<file path="src/rtl/serial_adder_pkg.sv">
// Shared FSM encoding and sizing helper for the bit-serial adder.
package serial_adder_pkg;

  typedef enum logic [1:0] {
    ST_IDLE = 2'd0,
    ST_RUN  = 2'd1,
    ST_DONE = 2'd2
  } state_e;

  // Bit counter only has to reach WIDTH-1, but never narrower than one bit.
  function automatic int cnt_width(input int width);
    return (width <= 1) ? 1 : $clog2(width);
  endfunction

endpackage

</file>
<file path="src/rtl/half_adder.sv">
// Single-bit half adder cell: sum and carry of two inputs.
module half_adder (
  input  logic a,
  input  logic b,
  output logic s,
  output logic c
);
  assign s = a ^ b;
  assign c = a & b;
endmodule

</file>
<file path="src/rtl/serial_adder_full_adder.sv">
// One-bit full adder built from two half_adder cells and an OR for the carry.
module full_adder (
  input  logic a,
  input  logic b,
  input  logic ci,
  output logic s,
  output logic co
);
  logic s1, c1, c2;

  half_adder u_ha0 (.a(a),  .b(b),  .s(s1), .c(c1));
  half_adder u_ha1 (.a(s1), .b(ci), .s(s),  .c(c2));

  or u_or (co, c1, c2);
endmodule

</file>
<file path="src/rtl/serial_adder.sv">
// Bit-serial WIDTH-bit adder: operands shifted LSB-first through one full adder,
// result returned on a valid/ready handshake after exactly WIDTH cycles.
module serial_adder
  import serial_adder_pkg::*;
#(
  parameter int WIDTH = 8
) (
  input  logic             clk,
  input  logic             rst_n,
  input  logic             start_valid,
  output logic             start_ready,
  input  logic [WIDTH-1:0] a,
  input  logic [WIDTH-1:0] b,
  input  logic             cin,
  output logic             sum_valid,
  input  logic             sum_ready,
  output logic [WIDTH-1:0] sum,
  output logic             cout,
  output logic             busy
);

  localparam int            CW       = cnt_width(WIDTH);
  localparam logic [CW-1:0] CNT_LAST = CW'(WIDTH - 1);

  state_e           state_q, state_d;
  logic [WIDTH-1:0] a_sh_q, a_sh_d;
  logic [WIDTH-1:0] b_sh_q, b_sh_d;
  logic [WIDTH-1:0] sum_sh_q, sum_sh_d;
  logic [WIDTH-1:0] sum_q, sum_d;
  logic             carry_q, carry_d;
  logic             cout_q, cout_d;
  logic [CW-1:0]    cnt_q, cnt_d;

  logic accept, last_bit, fa_s, fa_co;

  assign accept   = start_valid && (state_q == ST_IDLE);
  assign last_bit = (state_q == ST_RUN) && (cnt_q == CNT_LAST);

  full_adder u_fa (
    .a  (a_sh_q[0]),
    .b  (b_sh_q[0]),
    .ci (carry_q),
    .s  (fa_s),
    .co (fa_co)
  );

  always_ff @(posedge clk or negedge rst_n) begin
    if (!rst_n) state_q <= ST_IDLE;
    else        state_q <= state_d;
  end

  always_comb begin
    state_d = state_q;
    unique case (state_q)
      ST_IDLE: if (accept)                 state_d = ST_RUN;
      ST_RUN:  if (last_bit)               state_d = ST_DONE;
      ST_DONE: if (sum_ready)              state_d = ST_IDLE;
      default:                             state_d = ST_IDLE;
    endcase
  end

  always_comb begin
    start_ready = (state_q == ST_IDLE);
    sum_valid   = (state_q == ST_DONE);
    busy        = (state_q == ST_RUN) || (state_q == ST_DONE);
  end

  // The result registers capture on the final RUN edge so sum/cout stay frozen
  // through DONE, IDLE and the next operation until it completes.
  always_comb begin
    a_sh_d   = a_sh_q;
    b_sh_d   = b_sh_q;
    sum_sh_d = sum_sh_q;
    carry_d  = carry_q;
    cnt_d    = cnt_q;
    sum_d    = sum_q;
    cout_d   = cout_q;
    if (accept) begin
      a_sh_d  = a;
      b_sh_d  = b;
      carry_d = cin;
      cnt_d   = '0;
    end else if (state_q == ST_RUN) begin
      a_sh_d   = a_sh_q >> 1;
      b_sh_d   = b_sh_q >> 1;
      sum_sh_d = (sum_sh_q >> 1) | (WIDTH'(fa_s) << (WIDTH - 1));
      carry_d  = fa_co;
      cnt_d    = last_bit ? '0 : cnt_q + CW'(1);
      if (last_bit) begin
        sum_d  = sum_sh_d;
        cout_d = fa_co;
      end
    end
  end

  always_ff @(posedge clk or negedge rst_n) begin
    if (!rst_n) begin
      a_sh_q   <= '0;
      b_sh_q   <= '0;
      sum_sh_q <= '0;
      sum_q    <= '0;
      carry_q  <= 1'b0;
      cout_q   <= 1'b0;
      cnt_q    <= '0;
    end else begin
      a_sh_q   <= a_sh_d;
      b_sh_q   <= b_sh_d;
      sum_sh_q <= sum_sh_d;
      sum_q    <= sum_d;
      carry_q  <= carry_d;
      cout_q   <= cout_d;
      cnt_q    <= cnt_d;
    end
  end

  assign sum  = sum_q;
  assign cout = cout_q;

endmodule

</file>
<file path="config.mk">
export PLATFORM = asap7
export DESIGN_NAME = serial_adder
export DESIGN_NICKNAME = d
export VERILOG_FILES = /design/src/rtl/serial_adder_pkg.sv /design/src/rtl/half_adder.sv /design/src/rtl/serial_adder_full_adder.sv /design/src/rtl/serial_adder.sv
export SDC_FILE = /design/constraint.sdc
export NUM_CORES = 1
export LEC_CHECK = 0
export BUFFER_PORTS_ARGS = -buffer_cell BUFx2_ASAP7_75t_R
export CAP_MARGIN = 20
export CORE_MARGIN = 1.5
export CORE_UTILIZATION = 45
export CORNER = TC
export CTS_BUF_LIST = BUFx8_ASAP7_75t_R
export DETAILED_ROUTE_END_ITERATION = 6
export GPL_ROUTABILITY_DRIVEN = 0
export PLACE_DENSITY = 0.7
export SETUP_SLACK_MARGIN = 40.0
export SYNTH_ARGS = -nofsm -noshare
export SYNTH_HDL_FRONTEND = slang
export SYNTH_HIERARCHICAL = 1
export SYNTH_MINIMUM_KEEP_SIZE = 0
export SYNTH_SLANG_ARGS = --single-unit
</file>
<file path="constraint.sdc">
# times in ps, capacitances in fF
create_clock -name clk -period 210 [get_ports clk]
set_input_delay 31.5 -clock clk [delete_from_list [all_inputs] [get_ports clk]]
set_output_delay 31.5 -clock clk [all_outputs]
set_load 1 [all_outputs]
</file>
<file path="asap7_excerpts/config.mk">
# Excerpt of asap7/config.mk
# The design's config.mk overrides what is set with ?=.
export DONT_USE_CELLS          = *x1p*_ASAP7* *xp*_ASAP7*
export DONT_USE_CELLS          += SDF* ICG*
export IO_PLACER_H             ?= M4
export IO_PLACER_V             ?= M5
export PLACE_DENSITY ?= 0.60
export MIN_ROUTING_LAYER       ?= M2
export MIN_CLK_ROUTING_LAYER   ?= M4
export MAX_ROUTING_LAYER       ?= M7
</file>
<file path="asap7_excerpts/tech.lef">
# Excerpt of asap7/lef/asap7_tech_1x_201209.lef
LAYER M2
  TYPE ROUTING ;
  DIRECTION HORIZONTAL ;
  WIDTH 0.018 ;
  PITCH 0.045 0.036 ;
END M2
LAYER M3
  TYPE ROUTING ;
  DIRECTION VERTICAL ;
  PITCH 0.036 ;
  WIDTH 0.018 ;
END M3
LAYER M4
  TYPE ROUTING ;
  DIRECTION HORIZONTAL ;
  PITCH 0.048 ;
  WIDTH 0.024 ;
END M4
LAYER M5
  TYPE ROUTING ;
  DIRECTION VERTICAL ;
  PITCH 0.048 ;
  WIDTH 0.024 ;
END M5
LAYER M6
  TYPE ROUTING ;
  DIRECTION HORIZONTAL ;
  PITCH 0.064 ;
  WIDTH 0.032 ;
END M6
LAYER M7
  TYPE ROUTING ;
  DIRECTION VERTICAL ;
  PITCH 0.064 ;
  WIDTH 0.032 ;
  TYPE ROUTING ;
  DIRECTION VERTICAL ;
END M7
# Excerpt of asap7/lef/asap7sc7p5t_28_R_1x_220121a.lef
SITE asap7sc7p5t
  CLASS CORE ;
  SIZE 0.054 BY 0.270 ;
END asap7sc7p5t
</file>
<file path="asap7_excerpts/setRC.tcl">
# Excerpt of asap7/setRC.tcl
# Resistance in kohm and capacitance in fF, per um of wire. Final timing uses extracted values instead.
set_layer_rc -layer M2 -resistance 4.62311E-02 -capacitance 1.84542E-01
set_layer_rc -layer M3 -resistance 3.63251E-02 -capacitance 1.53955E-01
set_layer_rc -layer M4 -resistance 2.03083E-02 -capacitance 1.89434E-01
set_layer_rc -layer M5 -resistance 1.93005E-02 -capacitance 1.71593E-01
set_layer_rc -layer M6 -resistance 1.18619E-02 -capacitance 1.76146E-01
set_layer_rc -layer M7 -resistance 1.25311E-02 -capacitance 1.47030E-01
set_wire_rc -signal -resistance 3.23151E-02 -capacitance 1.73323E-01
set_wire_rc -clock -resistance 5.13971E-02 -capacitance 1.44549E-01
</file>
<file path="asap7_excerpts/cells.lib">
/* Parts of the Liberty data used for synthesis and timing (excerpt, values as in the source).
   Cells: for some kinds of gate, the type with the most instances after synthesis of the first run.
   Some cells of the worst setup path after layout of the first run are included. Delay tables are
   given for some arcs of that path. All files have the units and conditions of the first.
   Everything else is left out. */
/* asap7/lib/NLDM/asap7sc7p5t_AO_RVT_TT_nldm_211120.lib.gz */
library (asap7sc7p5t_AO_RVT_TT_nldm_211120) {
  delay_model : table_lookup;
  capacitive_load_unit (1,ff);
  leakage_power_unit : "1pW";
  time_unit : "1ps";
  voltage_unit : "1V";
  nom_temperature : 25;
  nom_voltage : 0.7;
  operating_conditions (PVT_0P7V_25C) {
    process : 1;
    temperature : 25;
    voltage : 0.7;
  }
  cell (AO21x1_ASAP7_75t_R) {
    area : 0.08748;
    leakage_power () {
      value : 121.333;
    }
    pin (Y) {
      direction : output;
      function : "(A1 * A2) + (B)";
    }
    pin (A1) {
      direction : input;
      capacitance : 0.556025;
      rise_capacitance : 0.556025;
      fall_capacitance : 0.547479;
    }
    pin (A2) {
      direction : input;
      capacitance : 0.57002;
      rise_capacitance : 0.57002;
      fall_capacitance : 0.56961;
    }
    pin (B) {
      direction : input;
      capacitance : 0.570737;
      rise_capacitance : 0.56451;
      fall_capacitance : 0.570737;
    }
  }
}
/* asap7/lib/NLDM/asap7sc7p5t_INVBUF_RVT_TT_nldm_220122.lib.gz */
library (asap7sc7p5t_INVBUF_RVT_TT_nldm_211120) {
  lu_table_template (delay_template_7x7_x1) {
    variable_1 : input_net_transition;
    variable_2 : total_output_net_capacitance;
  }
  cell (BUFx2_ASAP7_75t_R) {
    area : 0.0729;
    leakage_power () {
      value : 136.426;
    }
    pin (Y) {
      direction : output;
      function : "A";
    }
    pin (A) {
      direction : input;
      capacitance : 0.534279;
      rise_capacitance : 0.534279;
      fall_capacitance : 0.53423;
    }
  }
  cell (BUFx6f_ASAP7_75t_R) {
    area : 0.1458;
    pin (Y) {
      direction : output;
      function : "A";
      timing () {
        related_pin : "A";
        timing_sense : positive_unate;
        timing_type : combinational;
        cell_rise (delay_template_7x7_x1) {
          index_1 ("5, 10, 20, 40, 80, 160, 320");
          index_2 ("2.88, 5.76, 11.52, 23.04, 46.08, 92.16, 184.32");
          values ( \
            "14.6889, 17.1104, 21.3629, 29.3102, 44.8283, 75.684, 137.297", \
            "16.4199, 18.8364, 23.095, 31.0416, 46.5694, 77.4367, 139.047", \
            "19.7255, 22.1322, 26.3731, 34.3126, 49.7557, 80.5637, 142.182", \
            "24.7103, 27.1907, 31.4782, 39.4574, 54.9336, 85.8037, 147.427", \
            "31.5073, 34.1041, 38.4662, 46.4557, 61.9693, 92.7839, 154.335", \
            "40.4254, 43.3018, 47.886, 55.9021, 71.342, 102.21, 164.215", \
            "51.7087, 55.0676, 60.1395, 68.4044, 83.7605, 114.497, 176.085" \
          );
        }
      }
    }
    pin (A) {
      direction : input;
      capacitance : 1.20287;
      rise_capacitance : 1.20169;
      fall_capacitance : 1.20287;
    }
  }
  cell (INVx1_ASAP7_75t_R) {
    area : 0.04374;
    leakage_power () {
      value : 51.1588;
    }
    pin (Y) {
      direction : output;
      function : "!A";
    }
    pin (A) {
      direction : input;
      capacitance : 0.619928;
      rise_capacitance : 0.619928;
      fall_capacitance : 0.619647;
    }
  }
  cell (INVx3_ASAP7_75t_R) {
    area : 0.0729;
    pin (Y) {
      direction : output;
      function : "!A";
      timing () {
        related_pin : "A";
        timing_sense : negative_unate;
        timing_type : combinational;
        cell_rise (delay_template_7x7_x1) {
          index_1 ("5, 10, 20, 40, 80, 160, 320");
          index_2 ("1.44, 2.88, 5.76, 11.52, 23.04, 46.08, 92.16");
          values ( \
            "5.67439, 7.67368, 11.4875, 19.1466, 34.3457, 64.7798, 125.608", \
            "7.34111, 9.49277, 13.3293, 20.9663, 36.239, 66.6244, 127.381", \
            "9.74644, 12.6132, 17.0909, 24.6852, 39.9343, 70.3694, 131.102", \
            "12.9711, 17.0825, 23.2044, 32.3012, 47.6313, 77.7937, 138.528", \
            "17.4145, 23.0968, 31.5099, 44.1466, 62.6598, 93.1157, 153.597", \
            "23.4806, 31.1677, 43.0006, 60.4669, 86.3194, 123.729, 184.515", \
            "31.9777, 42.3692, 58.5089, 82.7628, 118.345, 170.344, 244.917" \
          );
        }
      }
    }
    pin (A) {
      direction : input;
      capacitance : 1.76686;
      rise_capacitance : 1.76574;
      fall_capacitance : 1.76686;
    }
  }
}
/* asap7/lib/NLDM/asap7sc7p5t_SEQ_RVT_TT_nldm_220123.lib */
library (asap7sc7p5t_SEQ_RVT_TT_nldm_220123) {
  cell (DFFASRHQNx1_ASAP7_75t_R) {
    area : 0.37908;
    leakage_power () {
      value : 288.555;
    }
    pin (QN) {
      direction : output;
      function : "IQN";
    }
    pin (CLK) {
      direction : input;
      capacitance : 0.462899;
      rise_capacitance : 0.462899;
      fall_capacitance : 0.461096;
    }
    pin (D) {
      direction : input;
      capacitance : 0.561679;
      rise_capacitance : 0.561679;
      fall_capacitance : 0.558755;
    }
    pin (RESETN) {
      direction : input;
      capacitance : 0.73979;
      rise_capacitance : 0.73979;
      fall_capacitance : 0.737324;
    }
    pin (SETN) {
      direction : input;
      capacitance : 1.07945;
      rise_capacitance : 1.07724;
      fall_capacitance : 1.07945;
    }
    ff (IQN,IQNN) {
      clear : "!SETN";
      clocked_on : "CLK";
      next_state : "!D";
      preset : "!RESETN";
    }
  }
}
/* asap7/lib/NLDM/asap7sc7p5t_SIMPLE_RVT_TT_nldm_211120.lib.gz */
library (asap7sc7p5t_SIMPLE_RVT_TT_nldm_211120) {
  lu_table_template (delay_template_7x7_x1) {
    variable_1 : input_net_transition;
    variable_2 : total_output_net_capacitance;
  }
  cell (AND3x1_ASAP7_75t_R) {
    area : 0.08748;
    leakage_power () {
      value : 100.76;
    }
    pin (Y) {
      direction : output;
      function : "(A * B * C)";
    }
    pin (A) {
      direction : input;
      capacitance : 0.589755;
      rise_capacitance : 0.589102;
      fall_capacitance : 0.589755;
    }
    pin (B) {
      direction : input;
      capacitance : 0.553015;
      rise_capacitance : 0.553015;
      fall_capacitance : 0.541101;
    }
    pin (C) {
      direction : input;
      capacitance : 0.55229;
      rise_capacitance : 0.55229;
      fall_capacitance : 0.539277;
    }
  }
  cell (NAND2x2_ASAP7_75t_R) {
    area : 0.1458;
    pin (Y) {
      direction : output;
      function : "(!A) + (!B)";
      timing () {
        related_pin : "A";
        timing_sense : negative_unate;
        timing_type : combinational;
        cell_rise (delay_template_7x7_x1) {
          index_1 ("5, 10, 20, 40, 80, 160, 320");
          index_2 ("1.44, 2.88, 5.76, 11.52, 23.04, 46.08, 92.16");
          values ( \
            "10.308, 13.3441, 19.0595, 30.568, 53.4593, 99.1586, 190.513", \
            "12.0015, 14.9962, 20.89, 32.3737, 55.2773, 100.898, 192.259", \
            "15.6461, 18.69, 24.5359, 36.0475, 58.9927, 104.532, 195.885", \
            "21.1904, 25.2834, 32.0861, 43.7188, 66.3631, 112.205, 203.298", \
            "28.903, 34.6813, 43.8463, 58.3173, 81.7271, 126.992, 217.873", \
            "40.2223, 47.9293, 60.3941, 80.5302, 110.895, 157.637, 248.58", \
            "56.9282, 67.1518, 84.3181, 111.403, 153.341, 214.891, 310.729" \
          );
        }
      }
    }
    pin (A) {
      direction : input;
      capacitance : 1.92205;
      rise_capacitance : 1.92205;
      fall_capacitance : 1.84754;
    }
    pin (B) {
      direction : input;
      capacitance : 2.03952;
      rise_capacitance : 2.03814;
      fall_capacitance : 2.03952;
    }
  }
}
</file>
==> Word-level counts from Yosys, hierarchy flattened <==
Cells that the tools add are included.
{ "word_totals": {"register_bits": 39, "input_bits": 21, "out_inout_bits": 12} }
{ "classes": {"addsub": 1, "eq_ne": 6, "muxes": 13, "bitwise_logic": 7, "reduce_logical": 8} }
{ "ops": {"columns": ["cell", "count"], "rows": [
  ["two-way mux 8 bit", 4],
  ["two-way mux 3 bit", 3],
  ["bitwise OR 7 x 8 -> 8 bit", 1],
  ["two-way mux 2 bit", 3],
  ["one-hot mux 2 bit (3 select lines)", 1],
  ["AND reduction 3 bit", 2],
  ["inequality test 2 x 1 -> 1 bit, second input constant", 2],
  ["adder 3 x 1 -> 3 bit, second input constant", 1],
  ["== test 3 bit, second input constant", 1],
  ["AND 1 bit", 2],
  ["== test 2 x 1 -> 1 bit, second input constant", 1],
  ["== test 2 bit, second input constant", 1],
  ["logical AND 1 bit", 2],
  ["logical NOT 2 bit", 1],
  ["two-way mux 1 bit", 2],
  ["inequality test 2 bit, second input constant", 1],
  ["AND reduction 2 bit", 1],
  ["nonzero test 2 bit", 1],
  ["XOR 1 bit", 2],
  ["logical OR 1 bit", 1],
  ["NOT 1 bit", 1],
  ["bitwise OR 1 bit", 1]
]} }

==> Depth between registers and ports, before layout <==
Gate-level depths: netlist of the first run.
{ "depth": {"word_depth": 5, "ltp_mapped": 6, "depth_no_buf": 6} }

==> Modules after synthesis <==
The synthesis of the first run kept the hierarchy.
{ "by_module_without_submodules": {"columns": ["module", "instances", "cells_each", "area_each_um2"], "rows": [
  ["serial_adder", 1, 169, 26.769],
  ["half_adder", 2, 2, 0.262],
  ["full_adder", 1, 1, 0.175]
]} }

==> Worst setup path after synthesis of the first run <==
OpenSTA, ideal clock, no wires.
{ "synth_timing": {"kind": "register to register", "from": "register cnt_q[2]", "to": "register sum_q[0] (netlist: sum[0])", "setup_time_ps": 26.2, "arrival_time_ps": 194.9, "required_time_ps": 183.8, "setup_slack_ps": -11.1, "path_stages_with_launch": 6, "n_path_buf": 1, "synth_period_minus_slack_ps": 221.1, "path_cell_list": "DFFASRHQNx1 OR3x2 OR3x1 BUFx6f AND2x2 AOI21x1"} }
{ "synth_between": {"elab_chain_cells": 3} }
{ "synth_lines": {"columns": ["element", "line_no", "source"], "rows": [
  ["start: declaration", "serial_adder.sv:32", "logic [CW-1:0] cnt_q, cnt_d;"],
  ["start signal: assignment", "serial_adder.sv:112", "cnt_q <= cnt_d;"],
  ["== test 3 bit", "serial_adder.sv:37", "assign last_bit = (state_q == ST_RUN) && (cnt_q == CNT_LAST);"],
  ["logical AND 1 bit", "serial_adder.sv:37", null],
  ["AND reduction 3 bit (no line)", null, null],
  ["end signal: assignment", "serial_adder.sv:109", "sum_q <= sum_d;"],
  ["end: declaration", "serial_adder.sv:29", "logic [WIDTH-1:0] sum_q, sum_d;"]
]} }
No other way between the ends.
A chain may end at the register's enable or synchronous reset.

==> Worst setup path after layout of the first run <==
{ "layout_timing": {"from": "register state_q[1]", "to": "output port busy"} }
{ "layout_between": {"elab_chain_cells": 2, "elab_cells_between_ends": 3, "cone_classes": "eq/ne: 2; reduce/logical: 1"} }
{ "layout_lines": {"columns": ["element", "line_no", "source"], "rows": [
  ["start: declaration", "serial_adder.sv:25", "state_e state_q, state_d;"],
  ["start signal: assignment", "serial_adder.sv:49", "else state_q <= state_d;"],
  ["== test 2 x 1 -> 1 bit or == test 2 bit (tied branches)", "serial_adder.sv:65", "busy = (state_q == ST_RUN) || (state_q == ST_DONE);"],
  ["logical OR 1 bit *", "serial_adder.sv:65", null],
  ["end: declaration", "serial_adder.sv:19", "output logic busy"]
]} }
Every way passes the cells marked *; elsewhere a longest branch is shown, timed or not.

==> Cells and area after synthesis of the first run, for the excerpt's cell types <==
{ "synth_cell_usage": {"columns": ["lib_cell", "count", "total_area_um2"], "rows": [
  ["DFFASRHQNx1", 38, 14.405],
  ["INVx1", 21, 0.919],
  ["AND3x1", 20, 1.750],
  ["AO21x1", 17, 1.487],
  ["BUFx2", 7, 0.510],
  ["BUFx6f", 1, 0.146],
  ["other types (19)", 70, 8.252],
  ["all cells", 174, 27.469]
]} }

==> Slew, load and delay along the final worst setup path of the first run <==
Loads are pin plus wire capacitance. Wire resistance can move a delay away from a plain table lookup.
{ "layout_launch": {"kind": "register to output", "launch_clock_arrival_ps": 47.7} }
{ "layout_arcs": {"columns": ["lib_cell", "pins", "edge_in_out", "wire_delay_in_ps", "in_slew_ps", "load_fF", "arc_delay_ps", "out_arrival_ps"], "rows": [
  ["DFFASRHQNx1", "CLK->QN", "rise->fall", 0.0, 16.1, 1.29, 60.6, 108.4],
  ["BUFx6f", "A->Y", "fall->fall", 0.1, 26.2, 3.97, 23.7, 132.2],
  ["INVx3", "A->Y", "fall->rise", 0.7, 10.2, 1.83, 7.9, 140.8],
  ["BUFx6f", "A->Y", "rise->rise", 0.1, 8.6, 2.19, 15.3, 156.2],
  ["NAND2x2", "A->Y", "rise->fall", 0.2, 7.6, 4.01, 11.7, 168.2],
  ["NAND2x2", "A->Y", "fall->rise", 0.5, 17.8, 0.83, 13.5, 182.3],
  ["BUFx3", "A->Y", "rise->rise", 0.1, 12.6, 1.31, 17.7, 200.0]
]} }
{ "layout_capture": {"arrival_time_ps": 200.2, "required_time_ps": 178.5, "setup_slack_ps": -21.7} }

==> impl_metrics.csv, run 1 <==
group,metric,value,unit
global_route,grt_pass1_vias,1827,
cells_and_area,layout_common_cells,"DFFASRHQNx1 (38), TIEHIx1 (38), BUFx3 (27)",
cells_and_area,area_delta_synth_final,39.60,%
run_status,status,"finished, violations left",
timing,finalSetupViolCount,34,
logic_synthesis,yosysUniqueCellTypes,25,
timing,timing.fmax,4316,MHz
timing,final-max-slew-violation-count,0,
clocking,clkSlewWorstSetupHoldPaths,16,ps
job,cap_viol_max_count,0,
logic_synthesis,synth_area_per_cell,0.1579,sq um
logic_synthesis,ys_seq_area_share,52.44,%
clocking,cts_buffers,5,
setup_path,worstSetupEndpointType,"primary output",
setup_path,criticalPathCategory,"reg2out",
cells_and_area,n_fill_cell,291,
timing,fin_skew,2.379,ps
clocking,clock_path_buffers,2,
cells_and_area,nets,293,
timing,period_minus_slack,231.7,ps
setup_path,crit_buf_inv,4,
power_and_ir_drop,powerDensity,33620,nW/um^2
floorplanning,start_util,46.73,%
clocking,cts_tree,"done",
clocking,cts_root_buf,"BUFx8",
logic_synthesis,ys_ff_latch,38,
detailed_routing,antenna_left,0,
logic_synthesis,synth_area,27.47,sq um
floorplanning,die_area,116.9,sq um
setup_path,startpoint_type,"register",
setup_path,path_cells,"BUFx6f -> INVx3 -> BUFx6f -> NAND2x2 -> NAND2x2 -> BUFx3",
floorplanning,dieWidth,10.81,um
global_route,grt_start_max_net_pins,39,
clocking,cts.sinks,38,
power_and_ir_drop,max-vdd-ir-drop,0.007402,V
floorplanning,num_rows,28,
detailed_routing,avgViaCountPerCell,6.030,
placement,portBuffers,32,
setup_path,worstPathRequired,179,ps
timing,holdWs,3.341,ps
detailed_routing,drtIter0Drc,43,
power_and_ir_drop,leakage,29.16,nW
detailed_routing,dr.pass1.iters,2,
setup_path,slowest_delay,61,ps
clocking,clock_latency,48,ps
floorplanning,boundaryPins,33,
floorplanning,die_h,10.81,um
global_route,grt_pass1_wl,863,um
timing,fin_ws,-21.70,ps
timing,slew_headroom,46.45,%
setup_path,critPathMaxFanout,3,
power_and_ir_drop,finalPower,1.289,mW
hold_path,min_path_type,"in2reg",
global_route,grt_use_total,6.036,%
run_status,violations,"negative setup slack",
floorplanning,core_area,58.79,sq um
logic_synthesis,ys_warn_count,35,
detailed_routing,num_vias,1984,
setup_path,critPathSlowestCell,"DFFASRHQNx1",
clocking,h-tree-depth,2,
detailed_routing,drc,0,
timing,rsz0062_at_grt,"yes",
global_route,gr-total-overflow,0,
logic_synthesis,syn_inst,174,
setup_path,critPathTopFamily,"buffers and inverters",
placement,dp_hpwl,374,um
timing,worstMarginPinSlew,171.3,ps
timing,hold_viol,0,
cells_and_area,antennaDiodeCount,0,
cells_and_area,drive_above_1_share,37.73,%
timing,min_period_over_period,110.3,%
detailed_routing,drt_wl_total,554,um
detailed_routing,wl_per_cell,1.684,um
setup_path,worstPathArrival,200,ps
==> registers in the layout (all words and copies together), names as in the netlist <==
| signal | cells |
|---|---|
| a_sh_q | 8 |
| b_sh_q | 8 |
| sum | 8 |
| sum_sh_q | 7 |
| cnt_q | 3 |
| state_q | 2 |
| carry_q | 1 |
| cout | 1 |
==> repair_timing <==
item	CTS	global route
pin swaps	9	2
hold buffers	1	0
gates cloned	4	2
setup endpoints to repair	50	50
gates resized for setup	29	7
endpoints found under the hold margin	1	0
setup buffers	8	2
==> path summary, 6_finish.rpt <==
path | from | endpoint | slack [ps] | cells past startpoint
min reg2reg | sum_sh_q[1]$_DFFE_PN0P_ | sum_sh_q[1]$_DFFE_PN0P_ | 63 | 1
max | state_q[1]$_DFFE_PN0P_ | busy | -22 | 6
min in group asynchronous | rst_n | b_sh_q[6]$_DFFE_PN0P_ | 8 | 1
max in group asynchronous | rst_n | a_sh_q[0]$_DFFE_PN0P_ | 162 | 1
max reg2reg | state_q[1]$_DFFE_PN0P_ | cnt_q[1]$_DFFE_PN0P_ | -21 | 7
min | a[3] | a_sh_q[3]$_DFFE_PN0P_ | 3 | 2
==> metal layers <==
layer | track usage (%) | wire length (um) | share of wire, %
M2 | 13.04 | 205 | 37
M7 | 0 | 0 | 0
M3 | 11.93 | 277 | 50
M6 | 0 | 0 | 0
M4 | 2.162 | 52 | 9.4
M5 | 2.384 | 18 | 3.2
==> power breakdown <==
| part | leakage (nW) | switching, mW | internal, mW |
|---|---|---|---|
| Sequential | 6.70 | 0.0719 | 0.365 |
| Combinational | 20.9 | 0.291 | 0.383 |
| Clock | 1.59 | 0.0777 | 0.101 |
==> stage by stage <==
step / setup TNS, ps / utilization, % / instances / worst slack [ps] / area, sq um
5_1_grt: -539.8 / 65.23 / 329 / -25.59 / 38.35
2_1_floorplan: -69.13 / - / 211 / -9.550 / 29.85
4_1_cts: -327.7 / 63.94 / 325 / -19.61 / 37.59
6_report: -337.5 / 65.23 / 329 / -21.70 / 38.35
3_3_place_gp: -118.0 / 57.64 / 304 / -13.99 / 33.88
3_5_place_dp: -167.4 / 57.64 / 304 / -20.17 / 33.88
==> layout make-up <==
type,instances,area [sq um],area share [%]
clock buffer,6,1.050,2.738
multi-input combinational,106,12.17,31.75
clock inverter,2,0.1458,0.3802
inverter,22,1.006,2.624
sequential,38,14.41,37.57
tie,38,1.662,4.335
timing repair buffer,61,6.269,16.35
tap,56,1.633,4.259
==> logic make-up (layout without fill, tap and decap cells) <==
| kind of cell | after synthesis | count (layout) | synth area share (%) |
|---|---|---|---|
| simple gates | 49 | 53 | 16.72 |
| other cells | 1 | 38 | 0.1592 |
| buf+inv | 33 | 91 | 7.113 |
| compound gates | 51 | 51 | 22.29 |
| xor+xnor | 2 | 2 | 1.274 |
| flops | 38 | 38 | 52.44 |
==> Yosys cell counts <==
library cell  count  share of area [%]
NOR3x1            2                1.2
BUFx4f            2               0.85
AO222x2           4                2.5
BUFx3             1               0.32
OR2x2             4                1.3
INVx2             1               0.21
BUFx6f            1               0.53
NOR2x1            1               0.32
AND3x1           20                6.4
AOI211x1          8                5.1
TIEHIx1           1               0.16
OR3x2             1               0.37
OR3x1             2               0.64
AND2x2           11                3.5
BUFx2             7                1.9
OA21x2            2               0.74
NAND2x1           6                1.9
XOR2x1            2                1.3
DFFASRHQNx1      38                 52
AOI21x1          14                5.9
OR2x6             1               0.64
NOR2x2            1               0.53
INVx1            21                3.3
AO21x1           17                5.4
OAI21x1           6                2.5
==> worst register-to-register path, stage delays in order (launching register included) <==
cell and delay [ps]:
DFFASRHQNx1 61, BUFx6f 24, BUFx6f 20, BUFx12f 21, BUFx12f 21, OAI21x1 18
OR2x2 30, AO21x1 19
Power figures use the tool's default switching activity.
==> inputs of run 2 (changes only) <==
--- a/config.mk
+++ b/config.mk
@@ -15,6 +15,7 @@
 export GPL_ROUTABILITY_DRIVEN = 0
 export PLACE_DENSITY = 0.7
 export SETUP_SLACK_MARGIN = 40.0
+export SKIP_CTS_REPAIR_TIMING = 1
 export SYNTH_ARGS = -nofsm -noshare
 export SYNTH_HDL_FRONTEND = slang
 export SYNTH_HIERARCHICAL = 1
==> run 2 against run 1 <==
  * Critical path type unchanged
  * Die area is the same
  * The flow still finishes with violations (negative setup slack)
  * Clock-buffer cell count unchanged
  * Largest cell class unchanged
  * Global-route usage is 0.48 points lower
==> impl_metrics.csv, run 2 (synthesized netlist as in run 1, its figures left out) <==
group,metric,value,unit
run_status,status,"finished, violations left",
run_status,violations,"negative setup slack",
setup_path,worstRegToRegCells,6,
detailed_routing,dr.pass1.iters,2,
power_and_ir_drop,pwr-share-clk,14.2,%
detailed_routing,num_vias,1890,
setup_path,worstPathRequired,179,ps
setup_path,criticalPathCategory,"reg2out",
global_route,grt_start_max_net_pins,39,
floorplanning,die_area,116.9,sq um
clocking,cts_root_buf,"BUFx8",
cells_and_area,multiInputGateArea,11.58,sq um
timing,timing.fmax,4323,MHz
setup_path,r2r_start,"state_q[0]$_DFFE_PN0P_",
clocking,clkSlewWorstSetupHoldPaths,16,ps
job,cap_viol_max_count,0,
clocking,h-tree-depth,2,
timing,worstMarginPinSlew,165.1,ps
floorplanning,start_util,46.73,%
detailed_routing,drtIter0Drc,34,
floorplanning,dieWidth,10.81,um
floorplanning,die_h,10.81,um
power_and_ir_drop,pwr-share-seq,34.8,%
cells_and_area,regArea,14.41,sq um
power_and_ir_drop,leakage,26.23,nW
cells_and_area,fin_area,37.02,sq um
setup_path,timing.rr.end,"cnt_q[1]$_DFFE_PN0P_",
global_route,grt_use_total,5.556,%
cells_and_area,drive_above_1_share,37.41,%
global_route,gr-total-overflow,0,
setup_path,endpoint,"busy",
setup_path,rrSetupSlack,-17,ps
timing,min_period_over_period,110.2,%
power_and_ir_drop,max-vdd-ir-drop,0.008022,V
global_route,grt_pass1_vias,1699,
timing,rsz0062_at_grt,"yes",
hold_path,min_path_type,"in2reg",
timing,hold_viol,0,
detailed_routing,antenna_left,0,
detailed_routing,drt_wl_total,522,um
floorplanning,boundaryPins,33,
timing,period_minus_slack,231.3,ps
power_and_ir_drop,netSwitchingPower,429.5,uW
power_and_ir_drop,p_int,825.2,uW
placement,portBuffers,32,
setup_path,worstPathArrival,200,ps
clocking,cts_tree,"done",
clocking,cts_buffers,5,
timing,slew_headroom,48.40,%
timing,finalSetupViolCount,31,
detailed_routing,drc,0,
power_and_ir_drop,finalPower,1.255,mW
detailed_routing,wl_per_cell,1.601,um
power_and_ir_drop,comb_power_share,51.0,%
placement,dpl_cell_area,33.88,sq um
floorplanning,num_rows,28,
setup_path,critPathMaxFanout,5,
hold_path,min_from,"a[3]",
timing,fin_skew,2.446,ps
floorplanning,core_area,58.79,sq um
placement,dp_hpwl,374,um
clocking,cts.sinks,38,
setup_path,worstSetupEndpointType,"primary output",
cells_and_area,area_delta_synth_final,34.77,%
cells_and_area,nets,290,
power_and_ir_drop,netSwitchingFraction,34.23,%
global_route,grt_pass1_wl,794,um
cells_and_area,n_fill_cell,303,
cells_and_area,layout_common_cells,"DFFASRHQNx1 (38), TIEHIx1 (38), BUFx3 (28)",
setup_path,crit_start,"state_q[1]$_DFFE_PN0P_",
timing,final-max-slew-violation-count,0,
setup_path,startpoint_type,"register",
clocking,clock_latency,49,ps
clocking,clock_path_buffers,2,
timing,fin_ws,-21.32,ps
power_and_ir_drop,powerDensity,33900,nW/um^2
cells_and_area,antennaDiodeCount,0,
detailed_routing,avgViaCountPerCell,5.798,
run 2: changes by cell type in the layout (fill, tap and decap cells not counted):
cell	previous run	this run
BUFx6f	6	7
BUFx4f	1	4
BUFx3	27	28
AND3x4	4	1
OR3x2	1	2
OR3x1	2	1
BUFx12f	5	0
run 2: worst max-delay path, cell delays in order (launching register included):
cell and delay [ps]:
DFFASRHQNx1 61, BUFx6f 24, BUFx6f 20, NAND2x2 17, NAND2x2 11, BUFx3 18
run 2: area by class of cell:
cell class	count	area share [%]
clock buffers	6	2.836
clock inverters	2	0.3939
inverters	22	2.718
multi-input cells	103	31.27
flip-flops and latches	38	38.91
well taps	56	4.411
tie cells	38	4.490
repair buffers	61	14.97
run 2: metrics by stage:
step           setup TNS, ps  std cells  utilization [%]  setup WS, ps  hold WS, ps
2_1_floorplan         -69.13        211                -        -9.550        10.34
3_5_place_dp          -167.4        304            57.64        -20.17        44.41
6_report              -230.3        326            62.97        -21.32        3.269
5_1_grt               -414.8        326            62.97        -26.02        2.208
4_1_cts               -256.9        312            59.67        -44.44       -8.756
3_3_place_gp          -118.0        304            57.64        -13.99        44.04
run 2: layer usage:
metal,GRT usage (%),wire length (um),vias to the layer above
M1,-,-,734
M2,11.87,195,1050
M3,10.74,261,87
M4,2.091,47,19
M5,2.567,17,0
M6,0,0,0
M7,0,0,-
run 2: power by group through the flow:
stage               registers, mW  logic, mW  clock network [mW]
floorplan                   0.436      0.476                   0
global placement            0.440      0.559                   0
detailed placement          0.442      0.566                   0
CTS                         0.438      0.568               0.179
global route                0.444      0.675               0.185
finish                      0.436      0.640               0.178
run 2: how the worst min path moves through the flow:
stage                              to  slack, ps  cells after the start
6_report        a_sh_q[3]$_DFFE_PN0P_          3                      2
5_1_grt         b_sh_q[7]$_DFFE_PN0P_          2                      2
4_1_cts        state_q[1]$_DFFE_PN0P_         -9                      2
3_5_place_dp   state_q[1]$_DFFE_PN0P_         44                      2
3_3_place_gp   state_q[1]$_DFFE_PN0P_         44                      2
2_1_floorplan   a_sh_q[0]$_DFFE_PN0P_         10                      0
==> inputs of run 3 (changes only) <==
--- a/config.mk
+++ b/config.mk
@@ -10,10 +10,9 @@
 export CORE_MARGIN = 1.5
 export CORE_UTILIZATION = 45
 export CORNER = TC
-export CTS_BUF_LIST = BUFx8_ASAP7_75t_R
 export DETAILED_ROUTE_END_ITERATION = 6
 export GPL_ROUTABILITY_DRIVEN = 0
-export PLACE_DENSITY = 0.7
+export PLACE_DENSITY = 0.67
 export SETUP_SLACK_MARGIN = 40.0
 export SKIP_CTS_REPAIR_TIMING = 1
 export SYNTH_ARGS = -nofsm -noshare
==> constraint.sdc (replaced) <==
# times in ps, capacitances in fF
create_clock -name clk -period 230 [get_ports clk]
set_input_delay 34.5 -clock clk [delete_from_list [all_inputs] [get_ports clk]]
set_output_delay 34.5 -clock clk [all_outputs]
set_load 1 [all_outputs]
==> run 3 against run 2 <==
  * The run still ends with negative setup slack unresolved
  * Clock skew grew 3.3 ps
  * Register-to-register slack gained 25 ps
  * Die area is the same
  * Hold slack gained 0.76 ps
  * Power shrank 10%
  * Global-route usage shrank 0.062 points
  * Via count grew 5.3%
  * Wire length grew 5.4%
  * Setup slack gained 7.0 ps
  * Core utilization grew 2.1 points
  * Sequential power shrank 8.7%
  * Cell area grew 3.3%
  * Critical endpoint unchanged
==> impl_metrics.csv, run 3 (synthesized netlist as in run 1, its figures left out) <==
group,metric,value,unit
run_status,violations,"negative setup slack",
timing,slew_headroom,48.73,%
setup_path,worstSetupEndpointType,"primary output",
detailed_routing,wl_per_cell,1.594,um
job,cap_viol_max_count,0,
cells_and_area,fin_area,38.26,sq um
setup_path,worstPathRequired,196,ps
timing,setup_tns,-28.35,ps
detailed_routing,antenna_left,0,
cells_and_area,final_common_cell,"BUFx2",
detailed_routing,dr.pass1.iters,3,
global_route,grt_start_max_net_pins,39,
detailed_routing,num_vias,1990,
placement,pre_cts_ws,2.858,ps
setup_path,path_cells,"BUFx6f -> NAND2x2 -> NAND2x1 -> BUFx3",
floorplanning,die_h,10.81,um
detailed_routing,avgViaCountPerCell,5.768,
detailed_routing,wl_m4,45,um
clocking,h-tree-depth,2,
timing,fin_skew,5.704,ps
placement,dp_hpwl,364.9,um
timing,final-max-slew-violation-count,0,
setup_path,critPathMaxFanout,4,
global_route,grt_use_total,5.494,%
power_and_ir_drop,max-vdd-ir-drop,0.005894,V
power_and_ir_drop,leakage,27.59,nW
cells_and_area,layout_common_cells,"BUFx2 (43), DFFASRHQNx1 (38), TIEHIx1 (38)",
timing,rsz0062_at_grt,"yes",
detailed_routing,drtIter0Drc,39,
setup_path,critPathSlowestCell,"DFFASRHQNx1",
clocking,clock_latency,55,ps
run_status,status,"finished, violations left",
placement,dpl_cell_area,33.48,sq um
global_route,grt_pass1_wl,792,um
timing,timing.fmax,4093,MHz
timing,period_minus_slack,244.3,ps
clocking,cts_root_buf,"BUFx2",
setup_path,startpoint_type,"register",
setup_path,worstPathArrival,210,ps
floorplanning,start_util,46.73,%
cells_and_area,area_delta_synth_final,39.28,%
setup_path,rrSetupSlack,8,ps
clocking,cts_tree,"done",
cells_and_area,drive_above_1_share,41.18,%
timing,hold_viol,0,
detailed_routing,drt_wl_total,550,um
cells_and_area,fin_util,65.08,%
detailed_routing,wl_m2,209,um
clocking,clock_path_buffers,2,
floorplanning,die_area,116.9,sq um
cells_and_area,antennaDiodeCount,0,
detailed_routing,dr_wl_m3,274,um
floorplanning,dieWidth,10.81,um
hold_path,min_path_type,"in2reg",
cells_and_area,nets,309,
detailed_routing,drc,0,
placement,portBuffers,32,
floorplanning,core_area,58.79,sq um
timing,min_period_over_period,106.2,%
floorplanning,num_rows,28,
setup_path,slowest_delay,84,ps
power_and_ir_drop,powerDensity,29370,nW/um^2
global_route,gr-total-overflow,0,
clocking,cts.sinks,38,
floorplanning,boundaryPins,33,
timing,worstMarginPinSlew,164.1,ps
setup_path,criticalPathCategory,"reg2out",
timing,fin_ws,-14.34,ps
cells_and_area,n_fill_cell,313,
clocking,clkSlewWorstSetupHoldPaths,34,ps
clocking,cts_buffers,5,
timing,finalSetupViolCount,3,
global_route,grt_pass1_vias,1678,
power_and_ir_drop,finalPower,1.124,mW
## run 3: cell type report
cell class                      instances  area [sq um]  area share, %
Sequential cell                        38         14.41          37.65
Multi-Input combinational cell        104         11.80          30.83
Timing Repair Buffer                   79         6.926          18.10
Tie cell                               38         1.662          4.345
Tap cell                               56         1.633          4.268
Clock buffer                            8        0.8165          2.134
Inverter                               22         1.021          2.668
## run 3: per-stage QoR
| stage | hold WS (ps) | instances |
|---|---|---|
| 3_5_place_dp | 49.66 | 302 |
| 6_report | 4.032 | 345 |
| 3_3_place_gp | 49.39 | 302 |
| 5_1_grt | 0.9547 | 345 |
| 4_1_cts | -15.32 | 310 |
| 2_1_floorplan | 13.34 | 211 |
## run 3: worst max-delay path: cells and delay by family, from the launching register on
family | cells | cell delay [ps]
simple gates | 2 | 24
flops | 1 | 84
buf+inv | 2 | 49
## run 3: report_power, final
part,leakage (nW),internal [mW],switching [mW]
Sequential,6.70,0.331,0.0672
Combinational,19.9,0.342,0.260
Clock,0.955,0.0590,0.0640
## run 3: routing by layer
layer	global-route usage, %	share of wire [%]
M2	12.17	38
M5	2.127	3.6
M4	2.481	8.2
M6	0	0
M7	0	0
M3	10.25	50
## run 3: worst paths after layout
| check | start | endpoint | cells after the start |
|---|---|---|---|
| min in group asynchronous | rst_n | b_sh_q[6]$_DFFE_PN0P_ | 1 |
| hold reg to reg | sum_sh_q[1]$_DFFE_PN0P_ | sum[0]$_DFFE_PN0P_ | 1 |
| max in group asynchronous | rst_n | sum_sh_q[5]$_DFFE_PN0P_ | 1 |
| setup reg to reg | state_q[1]$_DFFE_PN0P_ | b_sh_q[2]$_DFFE_PN0P_ | 6 |
| setup / recovery | state_q[1]$_DFFE_PN0P_ | busy | 4 |
| hold / removal | cin | carry_q$_DFFE_PN0P_ | 2 |
